## config.mk

```make
export PLATFORM = asap7
export DESIGN_NAME = ex_stage_unit
export DESIGN_NICKNAME = d
export VERILOG_FILES = /design/src/rtl/ex_pkg.sv /design/src/rtl/ex_fwd_alu.sv /design/src/rtl/ex_stage_unit.sv
export SDC_FILE = /design/constraint.sdc
export NUM_CORES = 1
export LEC_CHECK = 0
export ABC_AREA = 1
export BUFFER_PORTS_ARGS = -buffer_cell BUFx3_ASAP7_75t_R
export CORE_MARGIN = 0.5
export CORE_UTILIZATION = 58
export CORNER = WC
export CTS_CLUSTER_DIAMETER = 5
export DETAILED_ROUTE_END_ITERATION = 8
export MAX_ROUTING_LAYER = M5
export PLACE_DENSITY = 0.88
export RECOVER_POWER = 25
export SLEW_MARGIN = 10
export SYNTH_ARGS = -nofsm -noshare
export SYNTH_HDL_FRONTEND = slang
export SYNTH_SLANG_ARGS = --single-unit
export TNS_END_PERCENT = 50
```

## constraint.sdc

```tcl
# times in ps, capacitances in fF
create_clock -name clk -period 1010 [get_ports clk]
set_input_delay 101 -clock clk [delete_from_list [all_inputs] [get_ports clk]]
set_output_delay 101 -clock clk [all_outputs]
set_load 2 [all_outputs]
```

## src/rtl/ex_pkg.sv

```systemverilog
// ex_pkg: shared constants and types for the execute stage.
//   FWD_REG / FWD_EXMEM / FWD_MEMWB : 2-bit operand source selects
//   ALU_ADD / ALU_SUB               : 1-bit ALU operation encodings
//   ex_state_t                      : NORMAL / SQUASH control states
package ex_pkg;

  localparam logic [1:0] FWD_REG   = 2'b00;
  localparam logic [1:0] FWD_EXMEM = 2'b01;
  localparam logic [1:0] FWD_MEMWB = 2'b10;

  localparam logic ALU_ADD = 1'b0;
  localparam logic ALU_SUB = 1'b1;

  typedef enum logic {
    NORMAL = 1'b0,
    SQUASH = 1'b1
  } ex_state_t;

endpackage

```

## src/rtl/ex_fwd_alu.sv

```systemverilog
// ex_fwd_alu: combinational datapath of the execute stage.
//   Operand forwarding muxes, immediate select, add/sub ALU, operand
//   equality compare and branch target adder.
// Configuration macro: EX_FWD_EN. When defined, fwd_ctrl_a/b pick the
//   operand source; when undefined, operands are always rs_data/rt_data and
//   the forwarding inputs are accepted but ignored.
// Ports:
//   fwd_ctrl_a, fwd_ctrl_b  in  2   operand source selects
//   rs_data, rt_data        in  W   register-file operands
//   ex_mem_fwd_data         in  W   result forwarded from EX/MEM
//   mem_wb_fwd_data         in  W   result forwarded from MEM/WB
//   r_i_sel_ctrl            in  1   1 = immediate as second ALU input
//   alu_ctrl                in  1   ALU_ADD / ALU_SUB
//   sign_ext_in             in  16  immediate field
//   pc_4                    in  W   PC + 4 of the instruction
//   alu_out                 out W   ALU result
//   opnd_b                  out W   forwarded operand B (store data)
//   ops_equal               out 1   forwarded A == forwarded B
//   branch_target           out W   pc_4 + (sext(imm) << 2)
module ex_fwd_alu
  import ex_pkg::*;
#(
  parameter int DATA_W = 32
) (
  input  logic [1:0]        fwd_ctrl_a,
  input  logic [1:0]        fwd_ctrl_b,
  input  logic [DATA_W-1:0] rs_data,
  input  logic [DATA_W-1:0] rt_data,
  input  logic [DATA_W-1:0] ex_mem_fwd_data,
  input  logic [DATA_W-1:0] mem_wb_fwd_data,
  input  logic              r_i_sel_ctrl,
  input  logic              alu_ctrl,
  input  logic [15:0]       sign_ext_in,
  input  logic [DATA_W-1:0] pc_4,
  output logic [DATA_W-1:0] alu_out,
  output logic [DATA_W-1:0] opnd_b,
  output logic              ops_equal,
  output logic [DATA_W-1:0] branch_target
);

  logic [DATA_W-1:0] opnd_a;
  logic [DATA_W-1:0] alu_in_b;
  logic [DATA_W-1:0] imm_ext;

`ifdef EX_FWD_EN
  always_comb begin
    case (fwd_ctrl_a)
      FWD_REG:   opnd_a = rs_data;
      FWD_EXMEM: opnd_a = ex_mem_fwd_data;
      FWD_MEMWB: opnd_a = mem_wb_fwd_data;
      default:   opnd_a = rs_data;
    endcase
  end

  always_comb begin
    case (fwd_ctrl_b)
      FWD_REG:   opnd_b = rt_data;
      FWD_EXMEM: opnd_b = ex_mem_fwd_data;
      FWD_MEMWB: opnd_b = mem_wb_fwd_data;
      default:   opnd_b = rt_data;
    endcase
  end
`else
  // Forwarding is compiled out; keep the ports so the pipeline wiring is
  // identical in both builds.
  logic unused_fwd;
  assign unused_fwd = ^{fwd_ctrl_a, fwd_ctrl_b, ex_mem_fwd_data, mem_wb_fwd_data};
  assign opnd_a     = rs_data;
  assign opnd_b     = rt_data;
`endif

  assign imm_ext  = {{(DATA_W-16){sign_ext_in[15]}}, sign_ext_in};
  assign alu_in_b = r_i_sel_ctrl ? imm_ext : opnd_b;

  always_comb begin
    case (alu_ctrl)
      ALU_ADD: alu_out = opnd_a + alu_in_b;
      ALU_SUB: alu_out = opnd_a - alu_in_b;
      default: alu_out = opnd_a + alu_in_b;
    endcase
  end

  // Branch compare always uses register/forwarded operands, never the immediate.
  assign ops_equal     = (opnd_a == opnd_b);
  assign branch_target = pc_4 + {imm_ext[DATA_W-3:0], 2'b00};

endmodule

```

## src/rtl/ex_stage_unit.sv

```systemverilog
// ex_stage_unit: execute pipeline stage with EX/MEM output register,
//   valid/ready handshake and taken-branch squash control.
// Configuration macro: EX_FWD_EN (operand forwarding, see ex_fwd_alu).
// Ports:
//   clk, rst                           clock, async active-high reset
//   id_ex_valid / id_ex_ready          upstream handshake
//   id_ex_* controls and data          decoded instruction contents
//   ex_mem_fwd_data, mem_wb_fwd_data   forwarded results
//   mem_ready                          downstream accepts EX/MEM
//   ex_mem_*                           registered EX/MEM contents
//   branch_taken, branch_target        one-cycle redirect pulse and PC
//
// state  | meaning
// NORMAL | instructions execute and load EX/MEM; beq may be taken
// SQUASH | next squash_cnt accepted instructions are wrong-path, dropped
module ex_stage_unit
  import ex_pkg::*;
#(
  parameter int DATA_W   = 32,
  parameter int SQUASH_N = 1
) (
  input  logic              clk,
  input  logic              rst,
  input  logic              id_ex_valid,
  output logic              id_ex_ready,
  input  logic              id_ex_w_enable,
  input  logic              id_ex_alu_ctrl,
  input  logic              id_ex_r_i_sel_ctrl,
  input  logic              id_ex_wb_mux_ctrl,
  input  logic              id_ex_fwd_dm_ctrl,
  input  logic              beq_and_in,
  input  logic [1:0]        id_ex_fwd_ctrl_a,
  input  logic [1:0]        id_ex_fwd_ctrl_b,
  input  logic [4:0]        id_ex_rd_out_addr,
  input  logic [15:0]       id_ex_sign_ext_in,
  input  logic [DATA_W-1:0] id_ex_pc_4_out,
  input  logic [DATA_W-1:0] id_ex_rs_data,
  input  logic [DATA_W-1:0] id_ex_rt_data,
  input  logic [DATA_W-1:0] ex_mem_fwd_data,
  input  logic [DATA_W-1:0] mem_wb_fwd_data,
  input  logic              mem_ready,
  output logic              ex_mem_valid,
  output logic              ex_mem_w_enable,
  output logic              ex_mem_wb_mux_ctrl,
  output logic              ex_mem_fwd_dm_ctrl,
  output logic [4:0]        ex_mem_rd_out_addr,
  output logic [DATA_W-1:0] ex_mem_alu_out,
  output logic [DATA_W-1:0] ex_mem_store_data,
  output logic              branch_taken,
  output logic [DATA_W-1:0] branch_target
);

  localparam logic [1:0] SQUASH_LOAD = 2'(SQUASH_N);

  ex_state_t         state;
  logic [1:0]        squash_cnt;
  logic              handshake;
  logic [DATA_W-1:0] alu_res;
  logic [DATA_W-1:0] opnd_b;
  logic              ops_equal;
  logic [DATA_W-1:0] tgt;

  assign id_ex_ready = !ex_mem_valid || mem_ready;
  assign handshake   = id_ex_valid && id_ex_ready;

  ex_fwd_alu #(.DATA_W(DATA_W)) u_fwd_alu (
    .fwd_ctrl_a      (id_ex_fwd_ctrl_a),
    .fwd_ctrl_b      (id_ex_fwd_ctrl_b),
    .rs_data         (id_ex_rs_data),
    .rt_data         (id_ex_rt_data),
    .ex_mem_fwd_data (ex_mem_fwd_data),
    .mem_wb_fwd_data (mem_wb_fwd_data),
    .r_i_sel_ctrl    (id_ex_r_i_sel_ctrl),
    .alu_ctrl        (id_ex_alu_ctrl),
    .sign_ext_in     (id_ex_sign_ext_in),
    .pc_4            (id_ex_pc_4_out),
    .alu_out         (alu_res),
    .opnd_b          (opnd_b),
    .ops_equal       (ops_equal),
    .branch_target   (tgt)
  );

  always_ff @(posedge clk or posedge rst) begin
    if (rst) begin
      state              <= NORMAL;
      squash_cnt         <= 2'd0;
      ex_mem_valid       <= 1'b0;
      ex_mem_w_enable    <= 1'b0;
      ex_mem_wb_mux_ctrl <= 1'b0;
      ex_mem_fwd_dm_ctrl <= 1'b0;
      ex_mem_rd_out_addr <= 5'd0;
      ex_mem_alu_out     <= '0;
      ex_mem_store_data  <= '0;
      branch_taken       <= 1'b0;
      branch_target      <= '0;
    end else begin
      branch_taken <= 1'b0;
      if (handshake) begin
        case (state)
          NORMAL: begin
            ex_mem_valid       <= 1'b1;
            ex_mem_w_enable    <= id_ex_w_enable;
            ex_mem_wb_mux_ctrl <= id_ex_wb_mux_ctrl;
            ex_mem_fwd_dm_ctrl <= id_ex_fwd_dm_ctrl;
            ex_mem_rd_out_addr <= id_ex_rd_out_addr;
            ex_mem_alu_out     <= alu_res;
            ex_mem_store_data  <= opnd_b;
            if (beq_and_in && ops_equal) begin
              branch_taken  <= 1'b1;
              branch_target <= tgt;
              state         <= SQUASH;
              squash_cnt    <= SQUASH_LOAD;
            end
          end
          SQUASH: begin
            // Wrong-path instruction: consume it, leave EX/MEM data untouched.
            ex_mem_valid <= 1'b0;
            squash_cnt   <= squash_cnt - 2'd1;
            if (squash_cnt == 2'd1) state <= NORMAL;
          end
          default: state <= NORMAL;
        endcase
      end else if (id_ex_ready) begin
        ex_mem_valid <= 1'b0;
      end
    end
  end

endmodule
```

## asap7_excerpts/config.mk

```make
# Excerpt of asap7/config.mk
# A value set with ?= is a default, which the design's own settings replace.
export DONT_USE_CELLS          = *x1p*_ASAP7* *xp*_ASAP7*
export DONT_USE_CELLS          += SDF* ICG*
export IO_PLACER_H             ?= M4
export IO_PLACER_V             ?= M5
export MIN_ROUTING_LAYER       ?= M2
export MIN_CLK_ROUTING_LAYER   ?= M4
export MAX_ROUTING_LAYER       ?= M7
```

## asap7_excerpts/tech.lef

```lef
# Excerpt of asap7/lef/asap7_tech_1x_201209.lef
LAYER M2
  TYPE ROUTING ;
  DIRECTION HORIZONTAL ;
  WIDTH 0.018 ;
  PITCH 0.045 0.036 ;
END M2
LAYER M3
  TYPE ROUTING ;
  DIRECTION VERTICAL ;
  PITCH 0.036 ;
  WIDTH 0.018 ;
END M3
LAYER M4
  TYPE ROUTING ;
  DIRECTION HORIZONTAL ;
  PITCH 0.048 ;
  WIDTH 0.024 ;
END M4
LAYER M5
  TYPE ROUTING ;
  DIRECTION VERTICAL ;
  PITCH 0.048 ;
  WIDTH 0.024 ;
END M5
LAYER M6
  TYPE ROUTING ;
  DIRECTION HORIZONTAL ;
  PITCH 0.064 ;
  WIDTH 0.032 ;
END M6
LAYER M7
  TYPE ROUTING ;
  DIRECTION VERTICAL ;
  PITCH 0.064 ;
  WIDTH 0.032 ;
  TYPE ROUTING ;
  DIRECTION VERTICAL ;
END M7
# Excerpt of asap7/lef/asap7sc7p5t_28_R_1x_220121a.lef
SITE asap7sc7p5t
  CLASS CORE ;
  SIZE 0.054 BY 0.270 ;
END asap7sc7p5t
```

## asap7_excerpts/setRC.tcl

```tcl
# Excerpt of asap7/setRC.tcl
# Resistance in kohm and capacitance in fF, per um of wire. Final timing uses extracted values instead.
set_layer_rc -layer M2 -resistance 4.62311E-02 -capacitance 1.84542E-01
set_layer_rc -layer M3 -resistance 3.63251E-02 -capacitance 1.53955E-01
set_layer_rc -layer M4 -resistance 2.03083E-02 -capacitance 1.89434E-01
set_layer_rc -layer M5 -resistance 1.93005E-02 -capacitance 1.71593E-01
set_layer_rc -layer M6 -resistance 1.18619E-02 -capacitance 1.76146E-01
set_layer_rc -layer M7 -resistance 1.25311E-02 -capacitance 1.47030E-01
set_wire_rc -signal -resistance 3.23151E-02 -capacitance 1.73323E-01
set_wire_rc -clock -resistance 5.13971E-02 -capacitance 1.44549E-01
```

## asap7_excerpts/cells.lib

```liberty
/* Excerpt of the cell library that the flow read, with its values unchanged. Cells: for some kinds
   of gate, the type with the most instances after synthesis. Some cells of the worst setup path
   after layout are included. Delay tables are given for some arcs of that path. The other tables
   are samples, cut to their first index points. All files have the units and conditions of the
   first. Everything else is left out. */
/* asap7/lib/NLDM/asap7sc7p5t_INVBUF_RVT_SS_nldm_220122.lib.gz */
library (asap7sc7p5t_INVBUF_RVT_SS_nldm_211120) {
  delay_model : table_lookup;
  capacitive_load_unit (1,ff);
  leakage_power_unit : "1pW";
  time_unit : "1ps";
  voltage_unit : "1V";
  nom_temperature : 100;
  nom_voltage : 0.63;
  operating_conditions (PVT_0P63V_100C) {
    process : 1;
    temperature : 100;
    voltage : 0.63;
  }
  cell (INVx1_ASAP7_75t_R) {
    area : 0.04374;
    leakage_power () {
      value : 707.158;
    }
    pin (Y) {
      direction : output;
      function : "!A";
    }
    pin (A) {
      direction : input;
      capacitance : 0.578766;
    }
  }
}
/* asap7/lib/NLDM/asap7sc7p5t_OA_RVT_SS_nldm_211120.lib.gz */
library (asap7sc7p5t_OA_RVT_SS_nldm_211120) {
  lu_table_template (delay_template_7x7_x1) {
    variable_1 : input_net_transition;
    variable_2 : total_output_net_capacitance;
  }
  cell (OAI21x1_ASAP7_75t_R) {
    area : 0.11664;
    pin (Y) {
      direction : output;
      function : "(!A1 * !A2) + (!B)";
      timing () {
        related_pin : "A2";
        timing_sense : negative_unate;
        timing_type : combinational;
        cell_fall (delay_template_7x7_x1) {
          index_1 ("5, 10, 20, 40, 80, 160, 320");
          index_2 ("0.72, 1.44, 2.88, 5.76, 11.52, 23.04, 46.08");
          values ( \
            "10.9472, 14.1369, 20.4552, 33.0275, 58.1278, 108.28, 208.552", \
            "12.3579, 15.5577, 21.8697, 34.47, 59.5622, 109.704, 209.95", \
            "14.9205, 18.25, 24.5321, 37.1609, 62.2959, 112.46, 212.663", \
            "18.8855, 22.7291, 29.7873, 42.5537, 67.5374, 117.713, 217.985", \
            "24.6344, 29.6402, 38.1555, 52.697, 78.3975, 128.618, 228.891", \
            "32.2809, 39.1273, 50.472, 68.7485, 98.4103, 150.549, 250.888", \
            "42.4295, 51.7722, 67.3985, 91.4847, 128.525, 189.659, 293.727" \
          );
        }
      }
    }
    pin (A1) {
      direction : input;
      capacitance : 1.02824;
    }
    pin (A2) {
      direction : input;
      capacitance : 0.874367;
    }
    pin (B) {
      direction : input;
      capacitance : 1.16756;
    }
  }
}
/* asap7/lib/NLDM/asap7sc7p5t_SIMPLE_RVT_SS_nldm_211120.lib.gz */
library (asap7sc7p5t_SIMPLE_RVT_SS_nldm_211120) {
  lu_table_template (delay_template_7x7_x1) {
    variable_1 : input_net_transition;
    variable_2 : total_output_net_capacitance;
  }
  power_lut_template (power_template_7x7_x1) {
    variable_1 : input_transition_time;
    variable_2 : total_output_net_capacitance;
  }
  cell (NAND2x1_ASAP7_75t_R) {
    area : 0.08748;
    leakage_power () {
      value : 1019.9;
    }
    pin (Y) {
      direction : output;
      function : "(!A) + (!B)";
      internal_power () {
        related_pin : "B";
        rise_power (power_template_7x7_x1) {
          index_1 ("5, 10");
          index_2 ("0.72, 1.44");
          values ( \
            "0.154834, 0.159677", \
            "0.148475, 0.154539" \
          );
        }
      }
    }
    pin (A) {
      direction : input;
      capacitance : 0.924899;
    }
    pin (B) {
      direction : input;
      capacitance : 0.924444;
    }
  }
  cell (NAND2x2_ASAP7_75t_R) {
    area : 0.1458;
    pin (Y) {
      direction : output;
      function : "(!A) + (!B)";
      timing () {
        related_pin : "B";
        timing_sense : negative_unate;
        timing_type : combinational;
        cell_rise (delay_template_7x7_x1) {
          index_1 ("5, 10, 20, 40, 80, 160, 320");
          index_2 ("1.44, 2.88, 5.76, 11.52, 23.04, 46.08, 92.16");
          values ( \
            "12.5531, 17.464, 26.9056, 45.491, 82.4488, 156.264, 303.832", \
            "14.2328, 19.1879, 28.5666, 47.2106, 84.1938, 158.037, 305.62", \
            "17.7064, 22.496, 32.0957, 50.7864, 87.796, 161.614, 309.143", \
            "23.2688, 29.5775, 39.4848, 58.0699, 95.0399, 168.9, 316.62", \
            "31.0298, 39.5017, 52.8463, 73.075, 109.878, 183.916, 331.318", \
            "41.5587, 53.3511, 71.7059, 99.4374, 140.659, 214.052, 361.348", \
            "56.8336, 72.1431, 97.1598, 135.037, 192.07, 276.073, 422.826" \
          );
        }
      }
    }
    pin (A) {
      direction : input;
      capacitance : 1.79122;
    }
    pin (B) {
      direction : input;
      capacitance : 1.91095;
    }
  }
  cell (NOR2x1_ASAP7_75t_R) {
    area : 0.08748;
    leakage_power () {
      value : 1352.53;
    }
    pin (Y) {
      direction : output;
      function : "(!A * !B)";
      internal_power () {
        related_pin : "B";
        rise_power (power_template_7x7_x1) {
          index_1 ("5, 10, 20");
          index_2 ("0.72, 1.44");
          values ( \
            "0.179063, 0.181669", \
            "0.174262, 0.177388", \
            "0.170389, 0.172932" \
          );
        }
      }
    }
    pin (A) {
      direction : input;
      capacitance : 0.940205;
    }
    pin (B) {
      direction : input;
      capacitance : 0.955654;
    }
  }
}
```

Cells and area after synthesis, for the excerpt's cell types
- instances and area (cell type ; count ; total area (µm²)):
    INVx1 ; 303 ; 13.253
    NOR2x1 ; 269 ; 23.532
    NAND2x1 ; 241 ; 21.083
    OAI21x1 ; 144 ; 16.796
    NAND2x2 ; 24 ; 3.499
    types not in the excerpt (39) ; 806 ; 121.437
    all cells ; 1787 ; 199.600

Worst setup path after layout, arc by arc
Loads are pin plus wire capacitance. Wire resistance can move a delay away from a plain table lookup.
- path kind: in2reg
- input arrival: 101.0 ps
- arcs (cell type ; arc ; edges ; input wire delay (ps) ; input slew (ps) ; fanout ; output load (fF) ; arc delay (ps) ; output arrival (ps)):
    BUFx3 ; A->Y ; rise->rise ; 0.1 ; 0.2 ; 16 ; 15.06 ; 49.4 ; 150.5
    BUFx5 ; A->Y ; rise->rise ; 2.6 ; 81.7 ; 17 ; 17.02 ; 73.9 ; 226.9
    AND2x2 ; A->Y ; rise->rise ; 1.8 ; 60.1 ; 1 ; 1.84 ; 42.6 ; 271.3
    NOR2x2 ; A->Y ; rise->fall ; 0.1 ; 22.2 ; 3 ; 4.40 ; 25.5 ; 297.0
    NAND2x2 ; B->Y ; fall->rise ; 0.3 ; 32.8 ; 5 ; 6.55 ; 39.2 ; 336.5
    NOR2x2 ; A->Y ; rise->fall ; 0.5 ; 60.0 ; 4 ; 4.05 ; 37.0 ; 373.9
    AOI21x1 ; A2->Y ; fall->rise ; 0.4 ; 38.3 ; 6 ; 9.54 ; 78.7 ; 453.0
    NOR2x1 ; A->Y ; rise->fall ; 1.8 ; 161.0 ; 4 ; 4.74 ; 82.6 ; 537.4
    AOI21x1 ; A2->Y ; fall->rise ; 1.0 ; 91.3 ; 1 ; 1.11 ; 33.0 ; 571.4
    OAI21x1 ; A1->Y ; rise->fall ; 0.1 ; 40.4 ; 3 ; 4.05 ; 34.3 ; 605.8
    NAND2x1 ; A->Y ; fall->rise ; 0.8 ; 48.7 ; 3 ; 4.16 ; 53.2 ; 659.8
    NOR2x1 ; A->Y ; rise->fall ; 0.4 ; 74.8 ; 3 ; 3.11 ; 48.7 ; 708.9
    NAND2x1 ; B->Y ; fall->rise ; 0.2 ; 51.2 ; 3 ; 3.83 ; 49.2 ; 758.3
    NOR2x1 ; B->Y ; rise->fall ; 0.2 ; 69.6 ; 3 ; 3.06 ; 43.9 ; 802.5
    INVx1 ; A->Y ; fall->rise ; 0.6 ; 47.5 ; 1 ; 1.24 ; 26.5 ; 829.6
    NOR3x1 ; C->Y ; rise->fall ; 0.1 ; 31.0 ; 1 ; 1.38 ; 28.8 ; 858.4
    NOR3x1 ; B->Y ; fall->rise ; 0.1 ; 36.5 ; 1 ; 1.01 ; 26.0 ; 884.5
    OAI21x1 ; A2->Y ; rise->fall ; 0.1 ; 29.0 ; 1 ; 2.07 ; 23.1 ; 907.7
    NAND2x2 ; B->Y ; fall->rise ; 0.2 ; 51.4 ; 1 ; 0.82 ; 22.5 ; 930.4
- data arrival time: 930.5 ps
- required time: 1085.2 ps
- path slack: 154.7 ps

==> metrics.md <==
| Metric | Value |
|---|---|
| Fin crit share | 0.8469 |
| Cell repeated most along the worst path | NOR2x1 |
| Area Growth Syn to Fin | 13.79% |
| Iteration-0 DRC count of the detailed router | 386 |
| PD cells | approximately 1700 mW/mm^2 |
| Die area | about 380 um^2 |
| Design area | 227.1 um^2 |
| Critical path, cell by cell | BUFx3 > BUFx5 > AND2x2 > NOR2x2 > NAND2x2 > NOR2x2 > AOI21x1 > NOR2x1 > AOI21x1 > OAI21x1 > NAND2x1 > NOR2x1 > NAND2x1 > NOR2x1 > INVx1 > NOR3x1 > NOR3x1 > OAI21x1 > NAND2x2 |
| GPL Wtd Cong | ~0.75 |
| WS Path Type | input pin to register |
| Register-to-register setup slack | 350 ps |
| Count of cell types in the netlist | 44 |
| Clk sinks | approximately 110 |
| DRT Wirelength | between 4000 and 5000 um |
| Worst Setup EP | ex_mem_alu_out[30]$_DFFE_PP0P_ |
| Post-CTS Setup Inserts | 0 |
| Hold buffers post-CTS | 0 |
| Final slew viol count | about 110 |
| First-pass GRT wire length | roughly 7500 um |
| Skew final | about 7.6 ps |
| Largest net degree at the start of global routing | 107 |
| Share of cells above drive strength 1 | 0.2553 |
| I/O pins | ~300 |
| # rows | 68 |
| Yosys warns | 1 |
| TNS Setup | 0 ps |
| Final HPWL DP | between 4000 and 5000 um |
| Average vias per placed instance | slightly above 7 |
| Total power | between 300 and 400 uW |
| Multi-input gate area | roughly 140 um^2 |
| Critical path endpoint category | register |
| Worst slew pin tran | roughly 770 ps |
| Top cell type's share of synthesized area | 0.2070 |
| Routed vias | 16210 |
| Cell count after synthesis | approximately 1800 |
| Reg2Reg Depth | 5 |
| Final hold vios | 0 |
| Maximum fanout along the worst path | 17 |
| Number of nets with antenna violations after routing | 0 |
| GRT Util Overall | 0.1997 |
| Nets | around 2300 |
| Largest area contributor in the netlist | DFFASRHQNx1 |
| Max stage delay cell, worst path | NOR2x1 |
| Fin cells | between 2000 and 2500 |
| Post-place instance area | 225.5 um^2 |
| Worst hold-check path type | input pin to register |
| H-tree depth | 3 |
| Syn Area/Cell | around 0.11 um^2 |
| RSZ-0062 raised after global routing | false |
| TritonCTS clock tree | built |
| Leakage | about 2.2 uW |
| CP Launch Point | id_ex_r_i_sel_ctrl |
| CP required | roughly 1100 ps |
| RR Endpoint | ex_mem_store_data[3]$_DFFE_PP0P_ |
| Gr ovfl total | 0 |
| Failing checks | max-capacitance violations, max-slew violations |
| DRC viols | 0 |
| Worst path max stage delay | around 83 ps |
| Routed wire length per instance | ~2.2 um |
| Die Wd | between 15 and 20 um |
| Top-count cell post-synth | INVx1 |
| Initial core utilization | 0.5887 |
| RR Startpoint | state$_DFFE_PP0P_ |
| Post-synth top cells | INVx1 (303), NOR2x1 (269), NAND2x1 (241) |
| Clock-pin slew on the worst setup and hold paths | 43 ps |
| Period minus WS final | about 860 ps |
| Worst setup SP type | input pin |
| CP arrival | 931 ps |
| Mapped cell area | 199.6 um^2 |
| Main synth FF type | DFFASRHQNx1 |
| Final setup vio count | 0 |
| Placed cells | 2232 |
| Number of synthesized register bits | roughly 110 |
| Core Region | between 300 and 400 um^2 |
| Storage element area | around 41 um^2 |
| Synth top area cells | DFFASRHQNx1 (21%), NOR2x1 (12%), NAND2x1 (11%) |
| Async SR Flop Fraction | 1.000 |
| Peak Freq | 1.169 GHz |
| Num CTS Buffers | 9 |
| Fin util | 0.6698 |
| Register area share after synthesis | 0.2070 |
| Clock Path Buffers | 2 |
| Pre-antenna DRT Iters | 4 |
| Max Cap Viol | 1 |
| Slew margin rel. | -1.395 |
| Peak supply drop | between 0.0007 and 0.0008 V |
| Diodes inserted | 0 |
| Fillers | roughly 1800 |
| Status | finished with violations |
| IO buf count | about 230 |
| Root Driver | BUFx4 |
| Number of gates resized after CTS | 0 |
| Vias in the first global route | 14950 |
| Die height | slightly below 20 um |
| Clock latency on the worst-skew pair | just over 100 ps |
## worst max-delay path: cells and delay by family
kind,cells,cell delay (ps)
buf+inv,3,150
compound gates,4,169
simple gates,12,499
## worst min path at each step
stage                                  start                                end  slack (ps)  cells past startpoint
5_1_grt                 id_ex_rd_out_addr[1]  ex_mem_rd_out_addr[1]$_DFFE_PP0P_           9                      2
3_5_place_dp   branch_target[24]$_DFFE_PP0P_      branch_target[24]$_DFFE_PP0P_          84                      1
3_3_place_gp   branch_target[24]$_DFFE_PP0P_      branch_target[24]$_DFFE_PP0P_          83                      1
4_1_cts                 id_ex_rd_out_addr[1]  ex_mem_rd_out_addr[1]$_DFFE_PP0P_          14                      2
2_1_floorplan  ex_mem_alu_out[2]$_DFFE_PP0P_      ex_mem_alu_out[2]$_DFFE_PP0P_          79                      1
6_report                   id_ex_pc_4_out[0]       branch_target[0]$_DFFE_PP0P_          18                      2
## sequential cells by signal, summed over array words and instances, names as in the netlist
signal and count:
ex_mem_w_enable 1, ex_mem_fwd_dm_ctrl 1, state 1, ex_mem_rd_out_addr 5
ex_mem_alu_out 32, branch_target 32, squash_cnt 2, branch_taken 1
ex_mem_wb_mux_ctrl 1, ex_mem_valid 1, ex_mem_store_data 32
## cell usage in the layout, fill, tap and decap left out, types with 2 or more instances in the layout
cell / Yosys / routed
INVx1: 303 / 302
NOR2x1: 269 / 269
NAND2x1: 241 / 241
BUFx3: 4 / 232
OAI21x1: 144 / 144
AO21x1: 138 / 138
AOI21x1: 122 / 122
DFFASRHQNx1: 109 / 109
TIEHIx1: 1 / 109
AND2x2: 81 / 81
XOR2x2: 70 / 70
OA21x2: 35 / 35
NAND3x1: 29 / 29
AND3x1: 29 / 29
NOR3x1: 24 / 24
NAND2x2: 24 / 24
NOR2x2: 19 / 19
XNOR2x2: 19 / 19
AND5x1: 19 / 19
AND4x1: 14 / 14
BUFx2: 34 / 13
BUFx4: 0 / 9
INVx2: 6 / 7
AO22x1: 7 / 7
OAI22x1: 4 / 4
OR2x2: 4 / 4
OA211x2: 3 / 3
MAJx2: 3 / 3
OA22x2: 3 / 3
AO221x1: 3 / 3
BUFx5: 0 / 3
NAND3x2: 2 / 2
NOR3x2: 2 / 2
OR3x1: 2 / 2
XNOR2x1: 2 / 2
OR4x1: 2 / 2
INVx3: 1 / 2
FAx1: 2 / 2
BUFx10: 0 / 2
## power breakdown
| group | internal, uW | switching [uW] |
|---|---|---|
| registers | 98.0 | 9.82 |
| logic | 99.7 | 132 |
| clock network | 21.5 | 32.1 |
## stage by stage
| stage | hold slack (ps) | worst slack (ps) |
|---|---|---|
| global placement | 83.11 | 78.61 |
| global route | 8.968 | 147.5 |
| floorplan | 79.03 | 255.6 |
| detailed placement | 84.01 | 57.71 |
| finish | 18.40 | 154.7 |
| CTS | 13.68 | 173.5 |
## final cells by class
cell class | count | share of cell area
multi-input cells | 1321 | 0.6170
well taps | 136 | 0.01746
repair buffers | 247 | 0.09507
flip-flops and latches | 109 | 0.1819
tie cells | 109 | 0.02099
clock inverters | 2 | 0.0008345
clock buffers | 13 | 0.006484
inverters | 310 | 0.06028
## logic make-up (layout without fill, tap and decap cells)
kind of cell | count (synthesis) | after routing | share of synthesized area
other | 1 | 109 | 0.0002191
xor gates and xnor gates | 92 | 92 | 0.07414
AOI/OAI and AO/OA | 461 | 461 | 0.2492
and+or+nand+nor | 763 | 763 | 0.3747
DFF | 109 | 109 | 0.2070
buffers and inverters | 356 | 572 | 0.09072
adders and majority gates | 5 | 5 | 0.004018
## per-layer routing
layer	up-vias	GRT usage	wire, um
M1	6191	-	-
M2	8480	0.3541	1586
M3	1289	0.3076	2321
M4	245	0.04735	751
M5	0	0.04108	202
M6	0	-	0
M7	-	-	0
No activity file was read; power rests on OpenSTA's default activity.
